### config.mk
export PLATFORM = ihp-sg13g2
export DESIGN_NAME = temporal_digit_slicer_flat
export DESIGN_NICKNAME = d
export VERILOG_FILES = /design/src/rtl/temporal_digit_slicer_if.sv /design/src/rtl/temporal_digit_slicer.sv /design/src/flat_wrapper.sv
export SDC_FILE = /design/constraint.sdc
export NUM_CORES = 1
export LEC_CHECK = 0
export BUFFER_PORTS_ARGS = -buffer_cell sg13g2_buf_2
export CAP_MARGIN = 0
export CORE_AREA = 22 22 85 88
export CTS_BUF_LIST = sg13g2_buf_16
export CTS_CLUSTER_DIAMETER = 150
export DETAILED_ROUTE_END_ITERATION = 8
export DIE_AREA = 0 0 107 110
export PLACE_DENSITY = 0.47
export SLEW_MARGIN = 20
export SYNTH_ARGS = -nofsm -noshare
export SYNTH_HDL_FRONTEND = slang
export SYNTH_SLANG_ARGS = --single-unit
### constraint.sdc
create_clock -name clk -period 0.9 [get_ports clk]
set_clock_uncertainty 0.15 [all_clocks]
set_input_delay 0.045 -clock clk [delete_from_list [all_inputs] [get_ports clk]]
set_output_delay 0.045 -clock clk [all_outputs]
set_load 0.02 [all_outputs]
### src/rtl/temporal_digit_slicer_if.sv
// Operand-in / digit-out handshake bundle for the temporal digit slicer.
// The slave modport is the slicer; the master modport is its environment.
interface temporal_digit_slicer_if #(
    parameter int DATA_WIDTH  = 8,
    parameter int DIGIT_WIDTH = 2
);
    localparam int NUM_DIGITS = DATA_WIDTH / DIGIT_WIDTH;
    localparam int IDX_WIDTH  = (NUM_DIGITS > 1) ? $clog2(NUM_DIGITS) : 1;

    logic                   in_valid;
    logic                   in_ready;
    logic [DATA_WIDTH-1:0]  in_data;
    logic                   out_valid;
    logic                   out_ready;
    logic [DIGIT_WIDTH:0]   out_digit;
    logic [IDX_WIDTH-1:0]   out_idx;
    logic                   out_first;
    logic                   out_last;

    modport master (
        output in_valid, in_data, out_ready,
        input  in_ready, out_valid, out_digit, out_idx, out_first, out_last
    );

    modport slave (
        input  in_valid, in_data, out_ready,
        output in_ready, out_valid, out_digit, out_idx, out_first, out_last
    );
endinterface

### src/rtl/temporal_digit_slicer.sv
// Slices a signed operand into DIGIT_WIDTH-bit digits, LSB digit first; low
// digits are unsigned and the top digit carries the sign for recombination.
module temporal_digit_slicer #(
    parameter int DATA_WIDTH  = 8,
    parameter int DIGIT_WIDTH = 2
) (
    input  logic                   clk,
    input  logic                   rst_n,
    temporal_digit_slicer_if.slave bus
);
    localparam int NUM_DIGITS = DATA_WIDTH / DIGIT_WIDTH;
    localparam int IDX_WIDTH  = (NUM_DIGITS > 1) ? $clog2(NUM_DIGITS) : 1;
    localparam logic [IDX_WIDTH-1:0] LAST_IDX = IDX_WIDTH'(NUM_DIGITS - 1);

    generate
        if ((DATA_WIDTH % DIGIT_WIDTH) != 0 || NUM_DIGITS < 2) begin : g_bad_params
            $error("temporal_digit_slicer: DATA_WIDTH must be a multiple of DIGIT_WIDTH with at least two digits");
        end
    endgenerate

    typedef enum logic {IDLE, EMIT} state_t;

    state_t                 state;
    state_t                 state_next;
    logic [DATA_WIDTH-1:0]  hold_reg;
    logic [DATA_WIDTH-1:0]  hold_next;
    logic [IDX_WIDTH-1:0]   idx_reg;
    logic [IDX_WIDTH-1:0]   idx_next;
    logic [DIGIT_WIDTH-1:0] low_bits;
    logic                   emitting;
    logic                   at_last;

    assign emitting = (state == EMIT);
    assign at_last  = emitting && (idx_reg == LAST_IDX);
    assign low_bits = hold_reg[DIGIT_WIDTH-1:0];

    always_ff @(posedge clk or negedge rst_n) begin
        if (!rst_n) begin
            state    <= IDLE;
            hold_reg <= '0;
            idx_reg  <= '0;
        end else begin
            state    <= state_next;
            hold_reg <= hold_next;
            idx_reg  <= idx_next;
        end
    end

    // Finishing the last digit and accepting a new operand share one edge,
    // which is what gives back-to-back operands without a bubble.
    always_comb begin
        state_next = state;
        hold_next  = hold_reg;
        idx_next   = idx_reg;
        case (state)
            IDLE: begin
                if (bus.in_valid) begin
                    hold_next  = bus.in_data;
                    idx_next   = '0;
                    state_next = EMIT;
                end
            end
            EMIT: begin
                if (bus.out_ready) begin
                    if (!at_last) begin
                        hold_next = hold_reg >> DIGIT_WIDTH;
                        idx_next  = idx_reg + IDX_WIDTH'(1);
                    end else if (bus.in_valid) begin
                        hold_next = bus.in_data;
                        idx_next  = '0;
                    end else begin
                        state_next = IDLE;
                    end
                end
            end
            default: state_next = IDLE;
        endcase
    end

    assign bus.in_ready  = !emitting || (at_last && bus.out_ready);
    assign bus.out_valid = emitting;
    assign bus.out_first = emitting && (idx_reg == '0);
    assign bus.out_last  = at_last;
    assign bus.out_idx   = emitting ? idx_reg : '0;

    // Only the top digit is sign-extended; the others are plain magnitudes.
    assign bus.out_digit = !emitting ? '0 :
                           at_last   ? {low_bits[DIGIT_WIDTH-1], low_bits} :
                                       {1'b0, low_bits};
endmodule
### src/flat_wrapper.sv
// flat-port wrapper written by rule: the top's interface ports become plain ports
module temporal_digit_slicer_flat 
#(
    parameter int DATA_WIDTH  = 8,
    parameter int DIGIT_WIDTH = 2
)
  (clk, rst_n, bus_in_valid, bus_in_data, bus_out_ready, bus_in_ready, bus_out_valid, bus_out_digit, bus_out_idx, bus_out_first, bus_out_last);
  temporal_digit_slicer_if #(.DATA_WIDTH(DATA_WIDTH), .DIGIT_WIDTH(DIGIT_WIDTH)) bus_i ();
  input  logic clk;
  input  logic rst_n;
  input wire logic [$bits(bus_i.in_valid)-1:0] bus_in_valid;
  input wire logic [$bits(bus_i.in_data)-1:0] bus_in_data;
  input wire logic [$bits(bus_i.out_ready)-1:0] bus_out_ready;
  output wire logic [$bits(bus_i.in_ready)-1:0] bus_in_ready;
  output wire logic [$bits(bus_i.out_valid)-1:0] bus_out_valid;
  output wire logic [$bits(bus_i.out_digit)-1:0] bus_out_digit;
  output wire logic [$bits(bus_i.out_idx)-1:0] bus_out_idx;
  output wire logic [$bits(bus_i.out_first)-1:0] bus_out_first;
  output wire logic [$bits(bus_i.out_last)-1:0] bus_out_last;
  assign bus_i.in_valid = bus_in_valid;
  assign bus_i.in_data = bus_in_data;
  assign bus_i.out_ready = bus_out_ready;
  assign bus_in_ready = bus_i.in_ready;
  assign bus_out_valid = bus_i.out_valid;
  assign bus_out_digit = bus_i.out_digit;
  assign bus_out_idx = bus_i.out_idx;
  assign bus_out_first = bus_i.out_first;
  assign bus_out_last = bus_i.out_last;
  temporal_digit_slicer #(.DATA_WIDTH(DATA_WIDTH), .DIGIT_WIDTH(DIGIT_WIDTH)) u_core (.clk(clk), .rst_n(rst_n), .bus(bus_i));
endmodule
### ihp-sg13g2_excerpts/config.mk
# Some lines of ihp-sg13g2/config.mk
# The design's config.mk overrides what is set with ?=.
export DONT_USE_CELLS += \
sg13g2_lgcp_1 \
sg13g2_sighold \
sg13g2_slgcp_1 \
sg13g2_dfrbp_2
export MIN_ROUTING_LAYER    ?= Metal2
export MAX_ROUTING_LAYER    ?= Metal5
### ihp-sg13g2_excerpts/tech.lef
# Some lines of ihp-sg13g2/lef/sg13g2_tech.lef
LAYER Metal2
  TYPE ROUTING ;
  DIRECTION VERTICAL ;
  PITCH 0.48 ;
  WIDTH 0.20 ;
END Metal2
LAYER Metal3
  TYPE ROUTING ;
  DIRECTION HORIZONTAL ;
  PITCH 0.42 ;
  WIDTH 0.20 ;
END Metal3
LAYER Metal4
  TYPE ROUTING ;
  DIRECTION VERTICAL ;
  PITCH 0.48 ;
  WIDTH 0.20 ;
END Metal4
LAYER Metal5
  TYPE ROUTING ;
  DIRECTION HORIZONTAL ;
  PITCH 0.42 ;
  WIDTH 0.20 ;
END Metal5
# Some lines of ihp-sg13g2/lef/sg13g2_stdcell.lef
SITE CoreSite
  CLASS CORE ;
  SIZE 0.48 BY 3.78 ;
END CoreSite
### ihp-sg13g2_excerpts/setRC.tcl
# Some lines of ihp-sg13g2/setRC.tcl
# Resistance in kohm and capacitance in pF, per um of wire. Final timing uses extracted values instead.
set_layer_rc -layer Metal2 -resistance 2.53519E-03 -capacitance 1.69121E-04
set_layer_rc -layer Metal3 -resistance 1.54329E-03 -capacitance 1.82832E-04
set_layer_rc -layer Metal4 -resistance 6.31424E-04 -capacitance 1.66454E-04
set_layer_rc -layer Metal5 -resistance 6.84051E-04 -capacitance 8.57431E-05
set_wire_rc -signal -resistance 2.07259E-03 -capacitance 1.73072E-04
set_wire_rc -clock -resistance 2.48603E-03 -capacitance 1.44812E-04
### ihp-sg13g2_excerpts/cells.lib
/* Excerpt of the cell library that the flow read, with its values unchanged. It holds, for a
   selection of cell families, the type with the most total area after synthesis of the first run.
   Some cells of the worst setup path after synthesis of the first run are included. Some of that
   path's arcs have their delay table, in full. Where several tables fit an arc's edges, the slowest
   sets its delay; tables that set no delay on this path are left out. Further tables are examples,
   with their first few index points only. Everything else is left out. */
/* ihp-sg13g2/lib/sg13g2_stdcell_typ_1p20V_25C.lib */
library (sg13g2_stdcell_typ_1p20V_25C) {
  delay_model : table_lookup;
  capacitive_load_unit (1,pf);
  leakage_power_unit : "1pW";
  time_unit : "1ns";
  voltage_unit : "1V";
  input_threshold_pct_fall : 50;
  input_threshold_pct_rise : 50;
  nom_temperature : 25;
  nom_voltage : 1.2;
  output_threshold_pct_fall : 50;
  output_threshold_pct_rise : 50;
  slew_lower_threshold_pct_fall : 20;
  slew_lower_threshold_pct_rise : 20;
  slew_upper_threshold_pct_fall : 80;
  slew_upper_threshold_pct_rise : 80;
  operating_conditions (sg13g2_stdcell_typ_1p20V_25C) {
    process : 1;
    temperature : 25;
    voltage : 1.2;
  }
  lu_table_template (TIMING_DELAY_7x7ds1) {
    variable_1 : input_net_transition;
    variable_2 : total_output_net_capacitance;
  }
  power_lut_template (passive_POWER_7x1ds1) {
    variable_1 : input_transition_time;
  }
  cell (sg13g2_a21oi_2) {
    area : 14.5152;
    pin (Y) {
      direction : "output";
      function : "!((A1*A2)+B1)";
      timing () {
        related_pin : "B1";
        timing_sense : negative_unate;
        timing_type : combinational;
        when : "(A1 * !A2)";
        cell_rise (TIMING_DELAY_7x7ds1) {
          index_1 ("0.0186, 0.0966, 0.174, 0.3294, 0.6408, 1.263, 2.5074");
          index_2 ("0.001, 0.0468, 0.078, 0.1296, 0.216, 0.36, 0.6");
          values ( \
            "0.0401992, 0.177198, 0.267732, 0.416975, 0.666553, 1.08196, 1.77466", \
            "0.0660543, 0.212434, 0.303201, 0.452871, 0.702881, 1.11871, 1.81278", \
            "0.0811689, 0.246335, 0.338157, 0.487712, 0.737717, 1.15453, 1.84717", \
            "0.101726, 0.305888, 0.406276, 0.560024, 0.810386, 1.22611, 1.91903", \
            "0.129708, 0.396979, 0.519972, 0.694218, 0.957056, 1.37613, 2.06865", \
            "0.166471, 0.522301, 0.680492, 0.899651, 1.20706, 1.66057, 2.36242", \
            "0.214104, 0.6855, 0.900527, 1.18816, 1.58371, 2.13, 2.91472" \
          );
        }
      }
    }
    pin (A1) {
      direction : "input";
      capacitance : 0.00581304;
    }
    pin (A2) {
      direction : "input";
      capacitance : 0.00608028;
    }
    pin (B1) {
      direction : "input";
      capacitance : 0.00564011;
    }
  }
  cell (sg13g2_a221oi_1) {
    area : 14.5152;
    cell_leakage_power : 157.856;
    pin (Y) {
      direction : "output";
      function : "!((A1*A2)+(B1*B2)+C1)";
    }
    pin (A1) {
      direction : "input";
      capacitance : 0.00296655;
    }
    pin (A2) {
      direction : "input";
      capacitance : 0.00300247;
    }
    pin (B1) {
      direction : "input";
      capacitance : 0.00292453;
    }
    pin (B2) {
      direction : "input";
      capacitance : 0.00302059;
    }
    pin (C1) {
      direction : "input";
      capacitance : 0.0028559;
    }
  }
  cell (sg13g2_dfrbpq_1) {
    area : 48.9888;
    cell_leakage_power : 510.516;
    pin (Q) {
      direction : "output";
      function : "IQ";
      timing () {
        related_pin : "CLK";
        timing_sense : non_unate;
        timing_type : rising_edge;
        cell_rise (TIMING_DELAY_7x7ds1) {
          index_1 ("0.0186, 0.0966, 0.174, 0.3294, 0.6408, 1.263, 2.5074");
          index_2 ("0.001, 0.0234, 0.039, 0.0648, 0.108, 0.18, 0.3");
          values ( \
            "0.156312, 0.221556, 0.264872, 0.336742, 0.456284, 0.655461, 0.98727", \
            "0.193883, 0.259702, 0.303134, 0.374646, 0.494267, 0.693571, 1.02603", \
            "0.219552, 0.28525, 0.328671, 0.400172, 0.519756, 0.718981, 1.05283", \
            "0.258003, 0.323679, 0.367198, 0.438686, 0.558207, 0.75734, 1.0894", \
            "0.313349, 0.378983, 0.422406, 0.494019, 0.613563, 0.812697, 1.14462", \
            "0.389671, 0.455303, 0.498808, 0.570266, 0.689911, 0.889149, 1.22102", \
            "0.492522, 0.55849, 0.601935, 0.673454, 0.793027, 0.992345, 1.32417" \
          );
        }
      }
    }
    pin (CLK) {
      direction : "input";
      capacitance : 0.00276968;
      internal_power () {
        rise_power (passive_POWER_7x1ds1) {
          index_1 ("0.0186, 0.0966, 0.174");
          values ( \
            "0.0110468, 0.0106605, 0.0106869" \
          );
        }
      }
    }
    pin (D) {
      direction : "input";
      capacitance : 0.00141962;
    }
    pin (RESET_B) {
      direction : "input";
      capacitance : 0.00508666;
    }
    ff (IQ,IQN) {
      clear : "RESET_B'";
      clocked_on : "CLK";
      next_state : "D";
    }
  }
  cell (sg13g2_inv_1) {
    area : 5.4432;
    cell_leakage_power : 63.0032;
    pin (Y) {
      direction : "output";
      function : "!(A)";
    }
    pin (A) {
      direction : "input";
      capacitance : 0.00286745;
    }
  }
  cell (sg13g2_nand2_1) {
    area : 7.2576;
    cell_leakage_power : 81.2456;
    pin (Y) {
      direction : "output";
      function : "!(A*B)";
    }
    pin (A) {
      direction : "input";
      capacitance : 0.00288593;
    }
    pin (B) {
      direction : "input";
      capacitance : 0.00297812;
    }
  }
  cell (sg13g2_nor3_1) {
    area : 9.072;
    cell_leakage_power : 95.0841;
    pin (Y) {
      direction : "output";
      function : "!(A+B+C)";
    }
    pin (A) {
      direction : "input";
      capacitance : 0.00301098;
    }
    pin (B) {
      direction : "input";
      capacitance : 0.00302226;
    }
    pin (C) {
      direction : "input";
      capacitance : 0.00289876;
    }
  }
}
* Word level (Yosys, flattened, before mapping) *
Index checks and enable logic that the tools add are counted.

word-level totals
  register bits = 11
  input port bits = 12
  logic and storage cells = 28
  output and inout port bits = 9

operators by class
  reductions and logical operators = 6
  bitwise operators = 1
  equality and inequality tests = 2
  add/subtract/negate cells = 1
  multiplexer cells = 15

operator list
  kind                   number
  $mux W8                3
  $pmux W8 S2            1
  $mux W2                4
  $mux W3                2
  $pmux W2 S2            1
  $logic_and A1 B1 Y1    3
  $mux W1                3
  $add A2 B1 Y2 const B  1
  $eq A2 B2 Y1 const B   1
  $logic_not A2 Y1       1
  $ne A2 B2 Y1 const B   1
  $pmux W1 S2            1
  $logic_not A1 Y1       1
  $logic_or A1 B1 Y1     1
  $not A1 Y1             1

* Longest topological paths before layout *
Gate-level depths: netlist of the first run.

  depth in word-level cells = 5
  mapped depth = 5
  depth with buffers taken out = 4

* Least setup slack after synthesis of the first run *
OpenSTA, ideal clock, no wires.

  kind = register to register
  start = register u_core.state, in the netlist u_core.bus.out_valid
  end = register u_core.state, in the netlist u_core.bus.out_valid
  period minus slack after synthesis = 1.095 ns
  buffers on the path = 1
  stages on the path, launching flop included = 6
  path slack = -0.195 ns
  library setup time = 0.122 ns
  data required time = 0.628 ns
  arrival = 0.823 ns
  cells stage by stage = dfrbpq_1 -> inv_4 -> a21oi_2 -> buf_1 -> nor2_1 -> nand2_1

between the ends
  cells in the longest elaborated chain, start to end = 4
  elaborated cells on any way between the ends = 5
  those cells by class = mux (3); bitwise (1); reduce/logical (1)

RTL lines
  element                   line                         RTL
  start: declaration        temporal_digit_slicer.sv:23  state_t state;
  start signal: assignment  temporal_digit_slicer.sv:43  state <= state_next;
  $logic_and A1 B1 Y1       temporal_digit_slicer.sv:34  assign at_last = emitting && (idx_reg == LAST_IDX);
  $mux W1                   temporal_digit_slicer.sv:65  if (!at_last) begin
  $mux W1                   temporal_digit_slicer.sv:64  if (bus.out_ready) begin
  $pmux W1 S2 (*)           temporal_digit_slicer.sv:55  case (state)
  net u_core.state_next     temporal_digit_slicer.sv:24  state_t state_next;

Mark *: on every way through the listed nets, which the timed path passes. The rest lies on a longest branch.
A chain may end at the register's enable or synchronous reset.

* Final worst setup path of the first run *
  start = register u_core.state, in the netlist u_core.bus.out_valid
  end = output port bus_out_first

between the ends
  cells in the longest elaborated chain, start to end = 1

RTL lines
  element              line                         RTL
  $logic_and A1 B1 Y1  temporal_digit_slicer.sv:82  assign bus.out_first = emitting && (idx_reg == '0);
  end: declaration     flat_wrapper.sv:18           output wire logic [$bits(bus_i.out_first)-1:0] bus_out_first;

No other way between the ends.

* Cells and area after synthesis of the first run, for the excerpt's cell types *
cells by type
  cell type         number  area (µm²)
  dfrbpq_1          11      538.9
  a221oi_1          6       87.1
  nor3_1            9       81.6
  inv_1             11      59.9
  nand2_1           4       29.0
  a21oi_2           1       14.5
  other types (10)  25      221.3
  all cells         67      1,032.4

* Slew, load and delay along the worst setup path after synthesis of the first run *
OpenSTA, ideal clock, no wires.

start of the path
  kind = register to register
  launch clock arrival = 0.0000 ns

arc by arc
  cell type  timing arc  transitions   slew at the input (ns)  load capacitance (pF)  cell delay (ns)  output arrival (ns)
  dfrbpq_1   CLK to Q    rise to rise  0.0000                  0.0462                 0.2757           0.2757
  inv_4      A to Y      rise to fall  0.1942                  0.0208                 0.0663           0.3419
  a21oi_2    B1 to Y     fall to rise  0.0489                  0.0209                 0.1113           0.4533
  buf_1      A to X      rise to rise  0.1145                  0.0306                 0.1742           0.6275
  nor2_1     A to Y      rise to fall  0.1330                  0.0229                 0.1379           0.7654
  nand2_1    B to Y      fall to rise  0.1174                  0.0014                 0.0575           0.8229

at the end point
  arrival = 0.8229 ns
  data required time = 0.6281 ns
  path slack = -0.1948 ns

==> key figures, run 1 <==
Detailed routing
  – DR pass1 iterations: 4
  – Wire per inst: 21.2 µm
  – WL final: 2.46 mm
  – Detailed-route DRC error count: 0
  – WL Metal2: 1.29 mm
  – Metal4 Routed Length: 19 µm
  – Routed Antenna Nets: 0
  – Metal3 WL post-DR: 1.15 mm
  – Vias per cell: 5.13
  – Iter 0 DRT Violations: 39
  – Via count: ~600

Timing
  – # setup viols final: 11
  – Max Freq: 1050 MHz
  – Final hold slack: 0.0145 ns
  – Max-fanout violation count: 0
  – Setup_tns: -0.461 ns
  – Period utilization: 106%
  – Actual slew at the worst max-slew pin: 0.148 ns
  – Max-slew violations: 0
  – Final Hold Viols: 0
  – RSZ-0062 raised after global routing: yes
  – Slew headroom: a little over nine tenths
  – Worst Setup Slack, final: -0.0524 ns
  – Shortest period the worst path allows: ~0.95 ns

Place
  – Detailed placement HPWL: roughly 1.8 mm
  – GP Congestion: around 0.48
  – PortBufs: 20

Setup path
  – Worst-path fanout max: 3
  – CP cell instances: inv_4 -> buf_8 -> buf_1 -> nor3_1 -> buf_2
  – CP Class: reg2out
  – Worst path buffer plus inverter count: 4
  – Worst Setup Start Kind: flop
  – Required time of the critical path: 0.70 ns
  – Setup crit end kind: output pin
  – Crit path largest cell delay: 0.20 ns
  – Slowest-stage cell, CP: dfrbpq_2
  – Critical Path AT: 0.76 ns
  – CP top delay family: buffers and inverters

Clock tree
  – H-tree depth: 1
  – Number of buffers created by CTS: 3
  – Clk buf depth: 2
  – CTS clock-pin slew for the worst setup and hold paths: 0.02 ns
  – Worst-Skew Late Latency: 0.12 ns
  – Clock net sink count: 11
  – CTS tree: done
  – CTS root buf: buf_16

Status
  – Status: finished with violations
  – Failing checks: negative setup slack

Layout
  – Diodes inserted: 0
  – Area growth syn-to-layout: 74.7%
  – Max FFs per register: 8
  – Final Core Density: between 40% and 50%
  – Layout cell share with drive strength beyond 1: 37.9%
  – Final #Nets: 129

Pwr
  – Int Pwr: 2.03 mW
  – Power, Total: 2.79 mW
  – Clock power frac: 22.9%
  – Net Sw Frac: 27.0%
  – Psw: 752 µW
  – Lkg Pwr: 154 nW
  – Power Dens Cells: 1540 nW/µm²
  – VDD IR max: 9.76 mV
  – Seq pwr share: ~37%
  – Combinational power share: approximately two fifths

Yosys
  – Syn. warnings: 1
  – Post-synth top area share: 52.2%
  – Mux cell area share after synthesis: 0%
  – Synth Instances: 67
  – XOR/XNOR Fraction of Synth Area: under 10%
  – Compound-cell area share of the yosys netlist: roughly 17%
  – Simple-gate area share of the yosys netlist: 22.0%
  – Largest family of logic cells by synthesized area: simple AND/OR/NAND/NOR gates
  – Top cell type by total area after synthesis: dfrbpq_1
  – Seq/Total Area, Yosys: 52.2%
  – Synth Cell Area: 1030 µm²
  – Netlist cell types: 16
  – Flops & latches, synth: 11
  – Avg Cell Area, Syn: roughly 15 µm²
  – Syn Nets: 79
  – Top post-synthesis cells by area: dfrbpq_1 52%, a221oi_1 8.4%, nor3_1 7.9%

Global routing
  – First-pass GRT wire length: a little under 4 mm
  – Total track usage: between 3 and 4%
  – Grt ovf: 0
  – Vias in the first global route: 637
  – Largest net degree at the start of global routing: 9
  – Initial antenna violation count: 0

Floorplan
  – Die Height: 110 µm
  – Chip width: 107 µm
  – Core Box Area: 4040 µm²
  – N_taps: 0
  – Io pins: 21
  – Rows: 17
  – Starting Density: 25.6%
  – Die Footprint: 11800 µm²

Min path
  – Worst hold path type: in2reg

Job
  – Max-Cap Viols: 0
==> worst reg2reg max path, stage by stage (launching register included) <==
cell and delay, ns:
dfrbpq_2 0.20, inv_4 0.04, a21oi_2 0.10, o21ai_1 0.08, buf_4 0.10, a221oi_1 0.14
==> placed cells by master (no fill, tap or decap), drive strengths merged <==
master and instances:
o21ai 3, nor3 9, dfrbpq 11, nand2b 1, buf 39, inv 13, dlygate4sd3 10, a21oi 2
a221oi 6, nor2 11, a22oi 1, nand2 4, a21o 2, and2 3, xnor2 1
==> cell usage after synthesis <==
cell,instances
nor2_1,11
and2_1,3
a21o_1,2
a21oi_1,1
a22oi_1,1
buf_1,1
inv_4,1
inv_1,11
a21oi_2,1
nor3_1,9
xnor2_1,1
nand2_1,4
a221oi_1,6
o21ai_1,3
dfrbpq_1,11
nand2b_1,1
==> cells by family after synthesis <==
kind of cell,Yosys count
flops,11
xor+xnor,1
compound gates,14
buf+inv,13
simple gates,28
==> final timing paths <==
path | start | to | slack [ns] | cells past startpoint
worst max register to register | u_core.bus.out_valid$_DFF_PN0_ | u_core.hold_reg[2]$_DFFE_PN0P_ | -0.05 | 5
worst min-delay path | bus_in_data[7] | u_core.hold_reg[7]$_DFFE_PN0P_ | 0.01 | 4
worst min register to register | u_core.hold_reg[3]$_DFFE_PN0P_ | u_core.hold_reg[3]$_DFFE_PN0P_ | 0.15 | 2
worst max-delay path | u_core.bus.out_valid$_DFF_PN0_ | bus_out_first | -0.05 | 5
min in group asynchronous | rst_n | u_core.idx_reg[0]$_DFFE_PN0P_ | 0.33 | 2
max in group asynchronous | rst_n | u_core.idx_reg[1]$_DFFE_PN0P_ | 0.06 | 3
==> final cells by class <==
type	instances	area [µm²]
fillers	260	2240
repair buffers	46	581
flip-flops and latches	11	544
multi-input cells	43	466
clock buffers	3	136
inverters	12	70.8
clock inverters	1	5.44
==> metal layers <==
metal	GRT usage (%)	part of all wire, %	vias up
Metal1	-	-	337
Metal2	7.15	53	250
Metal3	5.41	47	8
Metal4	0	0.77	0
Metal5	0	0	-
==> per-stage QoR <==
stage | instances | worst slack (ns) | area (µm²)
after floorplan | 67 | -0.114 | 1040
after detailed placement | 99 | -0.0444 | 1330
after global placement | 99 | -0.0499 | 1330
final | 116 | -0.0524 | 1800
after CTS | 115 | -0.0475 | 1710
after global routing | 116 | -0.121 | 1800
==> repair_timing <==
action	in CTS	in global routing
pin swaps	4	4
setup buffers	2	1
gates cloned	0	0
endpoints found under the hold margin	12	0
gates resized for setup	9	11
hold buffers	10	0
endpoints found under the setup margin	12	15
==> power groups by stage <==
| stage | Clock (mW) | Combinational (mW) | Sequential, mW |
|---|---|---|---|
| 3_5_place_dp | 0 | 0.843 | 1.02 |
| 6_report | 0.637 | 1.13 | 1.02 |
| 3_3_place_gp | 0 | 0.838 | 1.01 |
| 2_1_floorplan | 0 | 0.467 | 1.03 |
| 4_1_cts | 0.646 | 1.00 | 1.01 |
| 5_1_grt | 0.667 | 1.24 | 1.03 |
No activity file was read; power rests on OpenSTA's default activity.
==> inputs of run 2 (changes only) <==
Settings changed: PLACE_DENSITY 0.47 to not set.
Clock period 0.9 ns to 1.2 ns, I/O delays scaled along.
==> run 2 against run 1 <==
Effect of this change:
- the flow now finishes without violations
- worst hold slack hardly changed
- clock power down 25%
- cell area fell by 16%
- setup slack better by 0.17 ns
- power fell by 35%
- critical path depth is 1 lower
- via count decreased by 2.2%
- non-clock buffer count decreased by 12
- combinational power down 49%
- core utilization decreased by 7.0 points
- register-to-register slack gained 0.19 ns
- sequential cell count stayed put
- critical endpoint is now bus_in_ready
- largest power group is now registers
- highest routed layer unchanged
==> key figures, run 2 (synthesized netlist as in run 1, its figures left out) <==
Status
  – Status: finished, final reports clean (was finished with violations)

Timing
  – Final hold slack: 0.0147 ns (was 0.0145 ns)
  – Final Hold Viols: 0 (unchanged)
  – Max Freq: 923 MHz
  – Period utilization: 90.2%
  – Shortest period the worst path allows: 1.08 ns
  – Max-slew violations: 0 (unchanged)
  – Worst Setup Slack, final: 0.117 ns (was -0.0524 ns)
  – Slew headroom: 88.0% (was 94.1%)
  – # setup viols final: 0 (was 11)
  – RSZ-0062 raised after global routing: no (was yes)
  – Max-fanout violation count: 0 (unchanged)
  – Setup_tns: 0 ns (was -0.461 ns)
  – Actual slew at the worst max-slew pin: 0.301 ns (was 0.148 ns)

Floorplan
  – N_taps: 0 (unchanged)
  – Rows: 17 (unchanged)
  – Die Footprint: 11800 µm² (unchanged)
  – Core Box Area: 4040 µm² (unchanged)
  – Die Height: 110 µm (unchanged)
  – Starting Density: 25.6% (unchanged)
  – Chip width: 107 µm (unchanged)
  – Io pins: 21 (unchanged)

Detailed routing
  – Detailed-route DRC error count: 0 (unchanged)
  – Iter 0 DRT Violations: 30 (was 39)
  – DR pass1 iterations: 4 (unchanged)
  – Routed Antenna Nets: 0 (unchanged)
  – Vias per cell: 5.60 (was 5.13)
  – Wire per inst: 22.0 µm (was 21.2 µm)
  – WL final: 2.29 mm (was 2.46 mm)
  – Via count: 582 (was 595)

Setup path
  – CP top delay family: simple AND/OR/NAND/NOR gates (was buffers and inverters)
  – Setup crit end kind: output pin (unchanged)
  – Worst Setup Start Kind: flop (unchanged)
  – Worst path buffer plus inverter count: 2 (was 4)
  – Slowest-stage cell, CP: nor2_1 (was dfrbpq_2)
  – Critical Path AT: 0.87 ns (was 0.76 ns)
  – Worst-path fanout max: 8 (was 3)
  – CP cell instances: inv_4 -> nor2_1 -> nor2_1 -> buf_2 (was inv_4 -> buf_8 -> buf_1 -> nor3_1 -> buf_2)
  – Required time of the critical path: 0.99 ns (was 0.70 ns)
  – CP Class: reg2out (unchanged)
  – Most used cell, CP: nor2_1
  – Crit path largest cell delay: 0.25 ns (was 0.20 ns)

Clock tree
  – Number of buffers created by CTS: 3 (unchanged)
  – Clk buf depth: 2 (unchanged)
  – CTS root buf: buf_16 (unchanged)
  – CTS clock-pin slew for the worst setup and hold paths: 0.02 ns (about the same)
  – H-tree depth: 1 (unchanged)
  – Clock net sink count: 11 (unchanged)
  – Post-CTS Setup Inserts: 0 (was 2)
  – CTS tree: done (unchanged)
  – Post-CTS sizing: 0 (was 9)
  – Worst-Skew Late Latency: 0.12 ns (about the same)

Pwr
  – VDD IR max: 2.59 mV (was 9.76 mV)
  – Power, Total: 1.82 mW (was 2.79 mW)
  – Lkg Pwr: 166 nW (was 154 nW)
  – Power Dens Cells: 1190 nW/µm² (was 1540 nW/µm²)

Job
  – Max-Cap Viols: 0 (unchanged)

Global routing
  – Grt ovf: 0 (unchanged)
  – Vias in the first global route: 642 (was 637)
  – First-pass GRT wire length: 3.71 mm (was 3.87 mm)
  – Largest net degree at the start of global routing: 9 (unchanged)
  – Initial antenna violation count: 0 (unchanged)
  – Total track usage: 3.01% (was 3.10%)

Layout
  – Max FFs per register: 8 (unchanged)
  – Diodes inserted: 0 (unchanged)
  – Area growth syn-to-layout: 47.5% (was 74.7%)
  – Layout cell share with drive strength beyond 1: 24.0% (was 37.9%)
  – Final non-filler cell total: 104 (was 116)
  – Most frequent cells in the layout: 20 x buf_2, 12 x inv_1, 11 x nor2_1, 11 x dfrbpq_1, 9 x nor3_1 (was 19 x buf_2, 12 x inv_1, 10 x dlygate4sd3_1)
  – Filler cells: 271 (was 260)
  – Commonest non-fill, non-tap cell in the layout: buf_2 (unchanged)
  – Final #Nets: 117 (was 129)

Place
  – Detailed placement HPWL: 1.79 mm (was 1.85 mm)
  – PortBufs: 20 (unchanged)
  – Pre-CTS setup slack: 0.140 ns (was -0.0444 ns)
  – GP Congestion: 0.486 (was 0.477)
  – Dpl cells: 92 (was 99)

Min path
  – Worst hold path type: in2async (was in2reg)
==> run 2: through the flow <==
stage               cell area [µm²]  util, %
global route                   1520     37.7
finish                         1520     37.7
global placement               1250     30.9
floorplan                      1030        -
CTS                            1520     37.7
detailed placement             1250     30.9
==> run 2: layout make-up <==
type | instances | area (µm²) | area share, %
clock buffer | 3 | 136 | 8.94
clock inverter | 1 | 5.44 | 0.358
inverter | 12 | 70.8 | 4.65
multi-input combinational | 43 | 415 | 27.3
sequential | 11 | 539 | 35.4
timing repair buffer | 34 | 356 | 23.4
==> run 2: report_power, final <==
| group | switching [mW] | internal [mW] |
|---|---|---|
| registers | 0.0559 | 0.706 |
| logic | 0.334 | 0.242 |
| clock network | 0.112 | 0.366 |
| total | 0.502 | 1.31 |
==> run 2: per-layer routing <==
layer   part of all wire, %  wire, µm  vias to the layer above  global-route usage, %
Metal5                    0         0                        -                      0
Metal4                  2.6        60                        0                      0
Metal3                   48      1090                       10                   4.78
Metal2                   50      1140                      262                   7.56
Metal1                    -         -                      310                      -
==> run 2: worst paths after layout <==
kind | from | to | slack, ns | cells after the start
setup / recovery | u_core.bus.out_valid$_DFF_PN0_ | bus_in_ready | 0.12 | 4
hold / removal | rst_n | u_core.hold_reg[6]$_DFFE_PN0P_ | 0.01 | 1
setup reg to reg | u_core.bus.out_valid$_DFF_PN0_ | u_core.hold_reg[2]$_DFFE_PN0P_ | 0.14 | 5
hold reg to reg | u_core.hold_reg[5]$_DFFE_PN0P_ | u_core.hold_reg[5]$_DFFE_PN0P_ | 0.15 | 2
max in group asynchronous | rst_n | u_core.bus.out_valid$_DFF_PN0_ | 0.64 | 2
min in group clk | bus_in_data[6] | u_core.hold_reg[6]$_DFFE_PN0P_ | 0.02 | 4
==> run 2: repair_timing <==
item | CTS | global route
hold buffers | 8 | 0
hold endpoints to repair | 8 | 0
setup endpoints to repair | 0 | 0
==> inputs of run 3 (changes only) <==
Settings changed: SETUP_SLACK_MARGIN set to 0.5.
==> run 3 against run 2 <==
Effect of this change:
- the run now ends with negative hold slack unresolved
- final cell count increased by 7.7%
- power increased by 20%
- global-route usage increased by 0.25 points
- core utilization increased by 4.3 points
- non-clock buffer count increased by 8
- critical endpoint is now bus_out_digit[2]
- worst hold slack got worse by 0.021 ns
- highest routed layer unchanged
- sequential share of layout area decreased by 3.3 points
- via count increased by 5.8%
==> key figures, run 3 (synthesized netlist as in run 1, its figures left out) <==
Setup path
  – Worst-path fanout max: 4 (was 8)
  – Beginning of the critical path: u_core.bus.out_valid$_DFF_PN0_ (unchanged)
  – R2R cell count: 6 (was 5)
  – R2R Path End: u_core.hold_reg[2]$_DFFE_PN0P_ (unchanged)
  – CP Class: reg2out (unchanged)
  – Worst Setup Start Kind: flop (unchanged)
  – Required time of the critical path: 0.99 ns (about the same)
  – Critical R2R Launch: u_core.bus.out_valid$_DFF_PN0_ (unchanged)
  – Crit path largest cell delay: 0.21 ns (was 0.25 ns)
  – Slowest-stage cell, CP: dfrbpq_2 (was nor2_1)
  – Reg-to-reg slack, setup: 0.20 ns (was 0.14 ns)
  – Critical Path AT: 0.81 ns (was 0.87 ns)
  – Setup crit end kind: output pin (unchanged)
  – Most used cell, CP: and2_2 (was nor2_1)
  – CP cell instances: inv_4 -> buf_1 -> nor2_2 -> and2_2 -> and2_2 -> buf_8 (was inv_4 -> nor2_1 -> nor2_1 -> buf_2)
  – CP Capture Point: bus_out_digit[2] (was bus_in_ready)

Timing
  – Worst Setup Slack, final: 0.185 ns (was 0.117 ns)
  – Slew headroom: 91.8% (was 88.0%)
  – Max Freq: 985 MHz (was 923 MHz)
  – Setup_tns: 0 ns (unchanged)
  – Max-fanout violation count: 0 (unchanged)
  – Actual slew at the worst max-slew pin: 0.204 ns (was 0.301 ns)
  – RSZ-0062 raised after global routing: yes (was no)
  – Max-slew violations: 0 (unchanged)
  – Shortest period the worst path allows: 1.02 ns (was 1.08 ns)
  – Period utilization: 84.6% (was 90.2%)
  – Final Hold Viols: 4 (was 0)
  – # setup viols final: 0 (unchanged)
  – Final hold slack: -0.00609 ns (was 0.0147 ns)

Status
  – Failing checks: negative hold slack
  – Status: finished with violations (was finished, final reports clean)

Place
  – GP Congestion: 0.477 (was 0.486)
  – Pre-CTS setup slack: 0.144 ns (was 0.140 ns)
  – Dpl cells: 90 (was 92)
  – PortBufs: 20 (unchanged)
  – Detailed placement HPWL: 1.82 mm (was 1.79 mm)

Detailed routing
  – DR pass1 iterations: 4 (unchanged)
  – Wire per inst: 22.9 µm (was 22.0 µm)
  – Iter 0 DRT Violations: 37 (was 30)
  – WL Metal2: 1.45 mm (was 1.14 mm)
  – Metal4 Routed Length: 61 µm (was 60 µm)
  – Via count: 616 (was 582)
  – Metal3 WL post-DR: 1.05 mm (was 1.09 mm)
  – Vias per cell: 5.50 (was 5.60)
  – Routed Antenna Nets: 0 (unchanged)
  – WL final: 2.56 mm (was 2.29 mm)
  – Detailed-route DRC error count: 0 (unchanged)

Global routing
  – Vias in the first global route: 621 (was 642)
  – Initial antenna violation count: 0 (unchanged)
  – First-pass GRT wire length: 4.05 mm (was 3.71 mm)
  – Grt ovf: 0 (unchanged)
  – Largest net degree at the start of global routing: 9 (unchanged)
  – Total track usage: 3.26% (was 3.01%)

Clock tree
  – Worst-Skew Late Latency: 0.12 ns (about the same)
  – CTS clock-pin slew for the worst setup and hold paths: 0.02 ns (about the same)
  – Clk buf depth: 2 (unchanged)
  – CTS root buf: buf_16 (unchanged)
  – Number of buffers created by CTS: 3 (unchanged)
  – Clock net sink count: 11 (unchanged)
  – H-tree depth: 1 (unchanged)
  – CTS tree: done (unchanged)

Layout
  – Layout cell share with drive strength beyond 1: 42.9% (was 24.0%)
  – Final non-filler cell total: 112 (was 104)
  – Diodes inserted: 0 (unchanged)
  – Area growth syn-to-layout: 64.1% (was 47.5%)
  – Most frequent cells in the layout: 20 x buf_2, 13 x buf_1, 12 x inv_1 (was 20 x buf_2, 12 x inv_1, 11 x nor2_1, 11 x dfrbpq_1, 9 x nor3_1)
  – Commonest non-fill, non-tap cell in the layout: buf_2 (unchanged)
  – Max FFs per register: 8 (unchanged)
  – Final #Nets: 125 (was 117)

Floorplan
  – N_taps: 0 (unchanged)
  – Core Box Area: 4040 µm² (unchanged)
  – Rows: 17 (unchanged)
  – Die Footprint: 11800 µm² (unchanged)
  – Io pins: 21 (unchanged)
  – Chip width: 107 µm (unchanged)
  – Starting Density: 25.6% (unchanged)
  – Die Height: 110 µm (unchanged)

Pwr
  – Power, Total: 2.18 mW (was 1.82 mW)
  – Power Dens Cells: 1280 nW/µm² (was 1190 nW/µm²)
  – VDD IR max: 7.20 mV (was 2.59 mV)
  – Lkg Pwr: 161 nW (was 166 nW)

Min path
  – Worst hold path type: in2reg (was in2async)

Job
  – Max-Cap Viols: 0 (unchanged)
==> run 3: cell count changes in the layout (fill, tap and decap cells not counted), moves of 3 or more <==
cell | before | now
nor2_1 | 11 | 6
dfrbpq_1 | 11 | 8
buf_1 | 6 | 13
nor2_2 | 0 | 5
dfrbpq_2 | 0 | 3
buf_8 | 0 | 8
dlygate4sd3_1 | 8 | 0
==> run 3: how the worst min path moves through the flow <==
| stage | startpoint | endpoint | cells past startpoint |
|---|---|---|---|
| global route | bus_in_data[5] | u_core.hold_reg[5]$_DFFE_PN0P_ | 3 |
| detailed placement | bus_in_data[0] | u_core.hold_reg[0]$_DFFE_PN0P_ | 3 |
| global placement | bus_in_valid | u_core.bus.out_valid$_DFF_PN0_ | 3 |
| finish | bus_in_data[1] | u_core.hold_reg[1]$_DFFE_PN0P_ | 3 |
| CTS | bus_in_data[0] | u_core.hold_reg[0]$_DFFE_PN0P_ | 3 |
| floorplan | rst_n | u_core.hold_reg[0]$_DFFE_PN0P_ | 0 |
==> run 3: per-layer routing <==
| layer | part of all wire, % | vias to the layer above | track usage, % |
|---|---|---|---|
| Metal4 | 2.4 | 0 | 0 |
| Metal1 | - | 326 | - |
| Metal3 | 41 | 14 | 4.81 |
| Metal2 | 56 | 276 | 8.66 |
| Metal5 | 0 | - | 0 |
==> run 3: cell type report <==
cell class	instances	area [µm²]
flip-flops and latches	11	544
clock inverters	1	5.44
fillers	252	2350
clock buffers	3	136
repair buffers	42	479
inverters	12	70.8
multi-input cells	43	459
==> run 3: repair_timing <==
item,in CTS,in global routing
setup buffers,10,8
gates resized for setup,14,9
endpoints found under the hold margin,5,0
pin swaps,9,14
endpoints found under the setup margin,19,20
==> run 3: per-stage QoR <==
step                instance area, µm²  util [%]  hold slack [ns]
floorplan                         1050         -          0.00701
global placement                  1250      30.9            0.111
detailed placement                1250      30.9            0.114
CTS                               1560      38.6          -0.0137
global route                      1690      41.9          0.00125
finish                            1690      41.9         -0.00609
==> run 3: where the power goes <==
part	total [mW]	switching, mW	internal (mW)
clock network	0.481	0.114	0.366
registers	0.772	0.0591	0.713
logic	0.925	0.415	0.509
==> run 3: worst max-delay path, delay by kind of cell (launching register included) <==
family                 cells  cell delay (ns)
buffers and inverters      3             0.20
and+or+nand+nor            3             0.29
DFF                        1             0.21
